`src/rtl/or_gate_pkg.sv`:
```
// or_gate_pkg: shared constants, types and helpers for the or_gate block
// and its output FIFO (or_gate_skid).
package or_gate_pkg;

  // Default operand/result width of the OR datapath.
  localparam int WIDTH_DEFAULT = 1;

  // Number of result entries held between acceptance and consumption.
  localparam int FIFO_DEPTH = 2;

  // Occupancy counter must represent 0..FIFO_DEPTH inclusive.
  localparam int OCC_W = $clog2(FIFO_DEPTH + 1);

  typedef logic [OCC_W-1:0] occ_t;

  // True while the FIFO can take another entry.
  function automatic logic has_room(input occ_t occ);
    return (occ < occ_t'(FIFO_DEPTH));
  endfunction

  // True while the FIFO holds at least one entry.
  function automatic logic not_empty(input occ_t occ);
    return (occ != occ_t'(0));
  endfunction

endpackage

```
`src/rtl/or_gate_skid.sv`:
```
// or_gate_skid: 2-entry result FIFO. Entry 0 is always the head, so the
// head is a plain register. Unused slots are held at zero, which makes the
// head read as zero whenever the FIFO is empty.
module or_gate_skid
  import or_gate_pkg::*;
#(
  parameter int WIDTH = WIDTH_DEFAULT
) (
  input  logic             clk,
  input  logic             rst,
  input  logic             push,
  input  logic             pop,
  input  logic [WIDTH-1:0] din,
  output logic [WIDTH-1:0] head,
  output logic             ready,
  output logic             valid
);

  logic [WIDTH-1:0] slot0;
  logic [WIDTH-1:0] slot1;
  occ_t             occ;
  logic             do_push;
  logic             do_pop;

  // Qualify push/pop against occupancy so misuse can never corrupt the FIFO.
  always_comb begin
    do_push = push & has_room(occ);
    do_pop  = pop & not_empty(occ);
  end

  // Storage and occupancy update; reset empties the FIFO and zeroes slots.
  always_ff @(posedge clk) begin
    if (rst) begin
      slot0 <= {WIDTH{1'b0}};
      slot1 <= {WIDTH{1'b0}};
      occ   <= occ_t'(0);
    end else begin
      case ({do_push, do_pop})
        2'b10: begin
          if (occ == occ_t'(0)) begin
            slot0 <= din;
          end else begin
            slot1 <= din;
          end
          occ <= occ + occ_t'(1);
        end
        2'b01: begin
          slot0 <= slot1;
          slot1 <= {WIDTH{1'b0}};
          occ   <= occ - occ_t'(1);
        end
        2'b11: begin
          // Occupancy stays the same; new data lands behind whatever remains.
          if (occ == occ_t'(1)) begin
            slot0 <= din;
          end else begin
            slot0 <= slot1;
            slot1 <= din;
          end
          occ <= occ;
        end
        default: begin
          occ <= occ;
        end
      endcase
    end
  end

  // Status decode straight from registered state.
  always_comb begin
    head  = slot0;
    ready = has_room(occ);
    valid = not_empty(occ);
  end

endmodule

```
`src/rtl/or_gate.sv`:
```
// or_gate: combinational bitwise OR (F_o, any_o) plus a valid/ready
// registered result path buffered by a 2-entry FIFO (or_gate_skid).
// Optional accumulator enabled by defining OR_GATE_ACC_EN, which also adds
// the acc_clr_i port.
module or_gate
  import or_gate_pkg::*;
#(
  parameter int WIDTH = WIDTH_DEFAULT
) (
  input  logic             clk_i,
  input  logic             rst_i,
  input  logic [WIDTH-1:0] A_i,
  input  logic [WIDTH-1:0] B_i,
  output logic [WIDTH-1:0] F_o,
  input  logic             in_valid_i,
  output logic             in_ready_o,
  output logic             out_valid_o,
  input  logic             out_ready_i,
  output logic [WIDTH-1:0] Q_o,
  output logic             any_o
`ifdef OR_GATE_ACC_EN
  ,
  input  logic             acc_clr_i
`endif
);

  logic             push;
  logic             pop;
  logic [WIDTH-1:0] stored;
  logic             fifo_ready;
  logic             fifo_valid;
  logic [WIDTH-1:0] fifo_head;

  // Pure combinational OR path; never touched by clock or reset.
  always_comb begin
    F_o   = A_i | B_i;
    any_o = |F_o;
  end

  // Handshake decode.
  always_comb begin
    push        = in_valid_i & fifo_ready;
    pop         = fifo_valid & out_ready_i;
    in_ready_o  = fifo_ready;
    out_valid_o = fifo_valid;
    Q_o         = fifo_head;
  end

`ifdef OR_GATE_ACC_EN
  logic [WIDTH-1:0] acc;

  // A clear drops the old accumulator before this cycle's beat is merged.
  always_comb begin
    if (acc_clr_i) begin
      stored = F_o;
    end else begin
      stored = F_o | acc;
    end
  end

  // Accumulator follows each stored value; clear without a beat zeroes it.
  always_ff @(posedge clk_i) begin
    if (rst_i) begin
      acc <= {WIDTH{1'b0}};
    end else if (push) begin
      acc <= stored;
    end else if (acc_clr_i) begin
      acc <= {WIDTH{1'b0}};
    end else begin
      acc <= acc;
    end
  end
`else
  // Without the accumulator the stored value is the plain OR result.
  always_comb begin
    stored = F_o;
  end
`endif

  or_gate_skid #(
    .WIDTH(WIDTH)
  ) u_skid (
    .clk  (clk_i),
    .rst  (rst_i),
    .push (push),
    .pop  (pop),
    .din  (stored),
    .head (fifo_head),
    .ready(fifo_ready),
    .valid(fifo_valid)
  );

endmodule

```
`config.mk`:
```
export PLATFORM = asap7
export DESIGN_NAME = or_gate
export DESIGN_NICKNAME = d
export VERILOG_FILES = /design/src/rtl/or_gate_pkg.sv /design/src/rtl/or_gate_skid.sv /design/src/rtl/or_gate.sv
export SDC_FILE = /design/constraint.sdc
export NUM_CORES = 1
export LEC_CHECK = 0
export ABC_CLOCK_PERIOD_IN_PS = 1100
export BUFFER_PORTS_ARGS = -buffer_cell BUFx2_ASAP7_75t_R
export CORE_AREA = 0.8 0.8 4.9 5.1
export CORNER = WC
export CTS_CLUSTER_DIAMETER = 8
export CTS_CLUSTER_SIZE = 25
export DETAILED_ROUTE_END_ITERATION = 8
export DIE_AREA = 0 0 5.7 5.9
export PLACE_DENSITY = 0.48
export SETUP_SLACK_MARGIN = 40.0
export SYNTH_ARGS = -nofsm -noshare
export SYNTH_HDL_FRONTEND = slang
export SYNTH_HIERARCHICAL = 1
export SYNTH_MINIMUM_KEEP_SIZE = 0
export SYNTH_SLANG_ARGS = --single-unit
```
`constraint.sdc`:
```
# times in ps, capacitances in fF
create_clock -name clk_i -period 1100 [get_ports clk_i]
set_input_delay 110 -clock clk_i [delete_from_list [all_inputs] [get_ports clk_i]]
set_output_delay 110 -clock clk_i [all_outputs]
set_load 0.5 [all_outputs]
```
==> summary.md, run 1 <==
| Metric | Value |
|---|---|
| Root Buffer Master | `BUFx2` |
| Final Hold Vio Count | `0` |
| Post-CTS Hold Buffers | `0` |
| Worst slew pin tran | `about 170 ps` |
| DRC | `0` |
| Final-stage net count | `54` |
| Diode count | `0` |
| Yosys top cell by area | `DFFHQNx1` |
| Worst setup EP type | `flop` |
| # rows | `15` |
| Unrepaired setup endpoints after global routing | `no` |
| Via count of the first global-routing pass | `320` |
| Io pins | `11` |
| Synth-to-Final Area Change | `22.8%` |
| Reg clk slew, reported paths | `between 15 and 20 ps` |
| Commonest cells after routing, fill and taps aside | `13 x BUFx2, 5 x INVx1, 4 x AND2x2, 4 x DFFHQNx1` |
| Setup Buffers After CTS | `0` |
| Yosys synthesis warning count | `33` |
| Initial Util | `0.288` |
| Tmin final | `402 ps` |
| Register bit total from synthesis | `4` |
| Initial DRC count | `0` |
| Pwr per Cell Area | `between 2000 and 2500 nW/um2` |
| Largest net degree at the start of global routing | `11` |
| Core ar. | `16.4 um2` |
| Clk Latency, worst-skew pair | `slightly above 50 ps` |
| Startpoint types | `flop` |
| Clock Skew | `~2.8 ps` |
| Seq/Total Area, Yosys | `0.247` |
| Worst EP arrival | `446 ps` |
| Post-Route Utilization | `0.354` |
| Crit share post-route | `0.366` |
| Maximum clock path buffer count | `2` |
| DP HPWL | `roughly 60 um` |
| Reg area | `about 1.2 um2` |
| Max-slew violations | `0` |
| Commonest non-fill, non-tap cell in the layout | `BUFx2` |
| Maxcap violations | `0` |
| Outcome | `completed` |
| Synth top area cells | `DFFHQNx1 25%, AND2x2 7.4%, BUFx6f 6.2%` |
| Average via count per standard cell | `4.50` |
| Multi-input gate area | `2.60 um2` |
| Slowest stage delay, CP | `between 100 and 150 ps` |
| Clock power share | `0.260` |
| Cts bufs inserted | `3` |
| Clock sink count | `4` |
| Sw frac | `0.319` |
| Routability cong. | `roughly 0.48` |
| Cell count after synthesis | `38` |
| Hold Path Class | `in2reg` |
| Synth top area share | `0.247` |
| Syn_nets | `44` |
| Main synth FF type | `DFFHQNx1` |
| Cells resized by post-CTS repair | `0` |
| GRT overflow | `0` |
| # setup viols final | `0` |
| Drt first pass iters | `1` |
| Die footprint | `roughly 34 um2` |
| Crit-path cells | `NAND2x2 > AND2x2 > NOR2x1 > OR3x1 > OA211x2 > OA21x2` |
| First-pass GRT wire length | `~120 um` |
| Design area | `between 5 and 6 um2` |
| Synth cell types | `20` |
| CTS tree | `built` |
| Wire length per cell | `around 1 um` |
| Seq pwr share | `0.378` |
| DRT antenna net count | `0` |
| Drt total wl | `74 um` |
| Worst EP required | `~1100 ps` |
| I/O Buffers | `10` |
| Critical path class | `reg2reg` |
| Maximum fanout along the worst path | `10` |
| Max-slew headroom | `0.483` |
| Switching power | `between 4 and 5 uW` |
| Die Y | `between 5 and 6 um` |
| Combinational share of power | `0.362` |
| Clock H-tree levels | `1` |
| Total track usage | `0.0293` |
| Fillers | `slightly below 90` |
| Post-DP Area | `5.58 um2` |
| Mapped cell area | `between 4 and 5 um2` |
| Final TNS setup | `0 ps` |
| Async SR Flop Fraction | `0` |
| Share of cells above drive strength 1 | `0.522` |
| FMAX | `2490 MHz` |
| Die Wd | `around 5.7 um` |
| Leak Pwr | `slightly above 60 nW` |
| Crit-path slowest cell | `DFFHQNx1` |
| Syn Area/Cell | `between 0.1 and 0.15 um2` |
| Max IR drop VDD | `between 0.3 and 0.4 mV` |
| Int Pwr | `about 9.2 uW` |
| Routed vias | `342` |
==> final cells by class <==
cell class | instances | area share
Clock buffer | 3 | 0.0377
Tap cell | 30 | 0.151
Sequential cell | 4 | 0.201
Inverter | 5 | 0.0377
Timing Repair Buffer | 10 | 0.126
Multi-Input combinational cell | 24 | 0.447
==> worst paths after layout <==
| check | startpoint | endpoint | slack (ps) | cells after the start |
|---|---|---|---|---|
| setup / recovery | u_skid/occ[1]$_SDFFE_PP0P_ | u_skid/head$_SDFFE_PP0P_ | 698 | 6 |
| hold reg to reg | u_skid/slot1$_SDFFE_PP0P_ | u_skid/head$_SDFFE_PP0P_ | 109 | 2 |
| setup reg to reg | u_skid/occ[1]$_SDFFE_PP0P_ | u_skid/head$_SDFFE_PP0P_ | 698 | 6 |
| hold / removal | rst_i | u_skid/occ[1]$_SDFFE_PP0P_ | 108 | 3 |
==> power groups by stage <==
stage | combinational [mW] | clock [mW] | sequential [mW]
floorplan | 0.00561 | 0 | 0.00460
global placement | 0.00496 | 0 | 0.00522
detailed placement | 0.00491 | 0 | 0.00521
CTS | 0.00493 | 0.00359 | 0.00513
global route | 0.00519 | 0.00386 | 0.00518
finish | 0.00490 | 0.00352 | 0.00513
==> cells by family after synthesis <==
logic type	synth area share
buf+inv	0.204
flops	0.247
simple gates	0.302
compound gates	0.247
==> cell usage after synthesis (2+ instances only) <==
| master | instances |
|---|---|
| INVx1 | 5 |
| OA21x2 | 2 |
| AND3x1 | 2 |
| OR3x1 | 2 |
| BUFx6f | 2 |
| NAND2x1 | 2 |
| AND2x2 | 4 |
| OA211x2 | 2 |
| NAND2x2 | 2 |
| DFFHQNx1 | 4 |
| OAI21x1 | 2 |
==> per-stage QoR <==
| step | hold slack, ps | cells | power (mW) | setup slack [ps] |
|---|---|---|---|---|
| finish | 108 | 76 | 0.0135 | 698 |
| floorplan | 106 | 38 | 0.0102 | 731 |
| global route | 108 | 76 | 0.0142 | 685 |
| detailed placement | 109 | 73 | 0.0101 | 702 |
| CTS | 109 | 76 | 0.0136 | 698 |
| global placement | 109 | 73 | 0.0102 | 707 |
==> sequential cells by signal, indices dropped and copies added, names as in the netlist <==
name	cells
u_skid/occ	2
u_skid/slot1	1
u_skid/head	1
==> critical path, delay by kind of cell, from the launching register on <==
family / cells / cell delay, ps
and+or+nand+nor: 4 / 175
AOI/OAI and AO/OA: 2 / 81
DFF: 1 / 137
==> per-layer routing <==
metal / GRT usage / routed length (um) / vias to the layer above
M2: 0.0614 / 32 / 177
M7: 0 / 0 / -
M3: 0.0464 / 31 / 20
M6: 0 / 0 / 0
M4: 0.0123 / 6 / 6
M5: 0.0263 / 4 / 0
M1: - / - / 139
No activity file was read; power rests on OpenSTA's default activity.
==> run 2: changes to the inputs <==
ABC_CLOCK_PERIOD_IN_PS = 340   (was 1100)
PLACE_DENSITY = 0.5   (was 0.48)
clock period = 340 ps   (was 1100 ps; I/O delays follow)
==> run 2 against run 1 <==
  * Highest routed layer unchanged
  * Clock skew decreased by 0.73 ps
  * Clock-buffer cell count stayed put
  * Maximum frequency is 29% higher
  * Global-route usage rose by 0.64 points
  * Setup slack lost 670 ps
  * Non-clock buffer count grew 10
  * Largest cell class unchanged
==> summary.md, run 2 (synthesis results as in run 1) <==
| Metric | Value |
|---|---|
| Outcome | `completed (unchanged)` |
| Max-slew violations | `0 (unchanged)` |
| Seq pwr share | `0.309 (was 0.378)` |
| Crit-path slowest cell | `DFFHQNx1 (unchanged)` |
| Average via count per standard cell | `4.13 (was 4.50)` |
| Root Buffer Master | `BUFx2 (unchanged)` |
| Post-CTS Hold Buffers | `0 (unchanged)` |
| Clk Latency, worst-skew pair | `50 ps (was 51 ps)` |
| Tmin final | `313 ps (was 402 ps)` |
| Maxcap violations | `0 (unchanged)` |
| Die footprint | `33.6 um2 (unchanged)` |
| Core ar. | `16.4 um2 (unchanged)` |
| Total Power | `48.3 uW (was 13.5 uW)` |
| Die Y | `5.90 um (unchanged)` |
| Worst EP required | `385 ps (was 1144 ps)` |
| Die Wd | `5.70 um (unchanged)` |
| Switching power | `15.0 uW (was 4.32 uW)` |
| Critical path class | `reg2reg (unchanged)` |
| Worst EP arrival | `357 ps (was 446 ps)` |
| DP HPWL | `62.6 um (was 60.4 um)` |
| Largest net degree at the start of global routing | `7 (was 11)` |
| # setup viols final | `0 (unchanged)` |
| FMAX | `3200 MHz (was 2490 MHz)` |
| I/O Buffers | `10 (unchanged)` |
| GRT overflow | `0 (unchanged)` |
| Combinational share of power | `0.458 (was 0.362)` |
| DRT antenna net count | `0 (unchanged)` |
| Via count of the first global-routing pass | `356 (was 320)` |
| Share of cells above drive strength 1 | `0.607 (was 0.522)` |
| Clock H-tree levels | `1 (unchanged)` |
| Clock Skew | `2.08 ps (was 2.81 ps)` |
| Maximum fanout along the worst path | `5 (was 10)` |
| Startpoint types | `flop (unchanged)` |
| Synth-to-Final Area Change | `40.1% (was 22.8%)` |
| # rows | `15 (unchanged)` |
| Diode count | `0 (unchanged)` |
| Max reg flops | `2 (unchanged)` |
| Initial Util | `0.288 (unchanged)` |
| Worst slew pin tran | `67.3 ps (was 165 ps)` |
| First-pass GRT wire length | `138 um (was 121 um)` |
| Max IR drop VDD | `1.60 mV (was 0.369 mV)` |
| Routed vias | `355 (was 342)` |
| Multi-input gate area | `2.65 um2 (was 2.60 um2)` |
| Sw frac | `0.310 (was 0.319)` |
| DRC | `0 (unchanged)` |
| Maximum clock path buffer count | `2 (unchanged)` |
| Fillers | `99 (was 88)` |
| Commonest non-fill, non-tap cell in the layout | `BUFx2 (unchanged)` |
| Clock sink count | `4 (unchanged)` |
| Commonest cells after routing, fill and taps aside | `21 x BUFx2, 5 x INVx1, 4 x DFFHQNx1 (was 13 x BUFx2, 5 x INVx1, 4 x AND2x2, 4 x DFFHQNx1)` |
| Slowest stage delay, CP | `97 ps (was 137 ps)` |
| Unrepaired setup endpoints after global routing | `yes (was no)` |
| Clock power share | `0.233 (was 0.260)` |
| Io pins | `11 (unchanged)` |
| Int Pwr | `33.2 uW (was 9.17 uW)` |
| Drt total wl | `80 um (was 74 um)` |
| Leak Pwr | `79.0 nW (was 61.1 nW)` |
| CTS tree | `built (unchanged)` |
| Initial DRC count | `8 (was 0)` |
| Worst setup EP type | `flop (unchanged)` |
| Total track usage | `0.0357 (was 0.0293)` |
| Cts bufs inserted | `3 (unchanged)` |
| Hold Path Class | `in2reg (unchanged)` |
| Top reg by flops | `u_skid/occ (unchanged)` |
| Drt first pass iters | `2 (was 1)` |
| Final Hold Vio Count | `0 (unchanged)` |
| Final TNS setup | `0 ps (unchanged)` |
| Reg clk slew, reported paths | `15 ps (was 16 ps)` |
| Wire length per cell | `0.930 um (was 0.974 um)` |
| Max-slew headroom | `0.790 (was 0.483)` |
| Routability cong. | `0.458 (was 0.476)` |
| Crit share post-route | `0.919 (was 0.366)` |
| Pwr per Cell Area | `7300 nW/um2 (was 2330 nW/um2)` |
| Crit-path cells | `NAND2x2 > AND2x4 > NOR2x1 > OR3x1 > OA211x2 > OA21x2 (was NAND2x2 > AND2x2 > NOR2x1 > OR3x1 > OA211x2 > OA21x2)` |
| Final-stage net count | `64 (was 54)` |
| Hold Slack | `32.0 ps (was 108 ps)` |
| Reg area | `1.17 um2 (unchanged)` |
## run 2: cell types whose count changed in the layout (fill, tap and decap cells not counted), sizes merged
cell and change:
BUF +10
## run 2: stage by stage
step                utilization  area (um2)  std cells  worst slack [ps]
global placement          0.363        5.95         78              10.0
finish                    0.404        6.62         86              27.4
CTS                       0.399        6.55         85              26.5
global route              0.404        6.62         86              14.6
detailed placement        0.363        5.95         78              8.60
floorplan                     -        4.72         38             -22.2
## run 2: layout make-up
cell class                      instances  share of cell area
Tap cell                               30               0.132
Clock buffer                            3              0.0330
Multi-Input combinational cell         24               0.401
Inverter                                5              0.0330
Sequential cell                         4               0.176
Timing Repair Buffer                   20               0.225
## run 2: critical path, delay by kind of cell, from the launching register on
family / cells / cell delay, ps
AO/OA/AOI/OAI: 2 / 80
AND/OR/NAND/NOR: 4 / 130
flip-flops: 1 / 97
## run 2: path summary, 6_finish.rpt
kind | startpoint | endpoint | slack, ps | depth (start not counted)
setup / recovery | u_skid/occ[1]$_SDFFE_PP0P_ | u_skid/head$_SDFFE_PP0P_ | 27 | 6
hold / removal | rst_i | u_skid/occ[0]$_SDFFE_PP0P_ | 32 | 3
setup reg to reg | u_skid/occ[1]$_SDFFE_PP0P_ | u_skid/head$_SDFFE_PP0P_ | 27 | 6
hold reg to reg | u_skid/slot1$_SDFFE_PP0P_ | u_skid/head$_SDFFE_PP0P_ | 106 | 2
## run 2: power by group through the flow
stage	logic, mW	clock network [mW]	registers (mW)
final	0.0221	0.0112	0.0149
after global routing	0.0235	0.0126	0.0150
after CTS	0.0215	0.0115	0.0149
after detailed placement	0.0191	0	0.0152
after global placement	0.0191	0	0.0152
after floorplan	0.0182	0	0.0147
## run 2: metal layers
layer / part of all wire / GRT usage / vias up / routed length [um]
M1: - / - / 159 / -
M2: 0.35 / 0.0551 / 163 / 28
M3: 0.45 / 0.0621 / 23 / 36
M4: 0.11 / 0.0431 / 10 / 9
M5: 0.063 / 0.0184 / 0 / 5
M6: 0 / 0 / 0 / 0
M7: 0 / 0 / - / 0
## run 2: what timing repair did
| item | 4_1_cts | 5_1_grt |
|---|---|---|
| setup endpoints to repair | 3 | 3 |
| resized for setup | 1 | 0 |
| setup buffers | 4 | 1 |
| hold endpoints to repair | 0 | 0 |
| pin swaps | 3 | 0 |
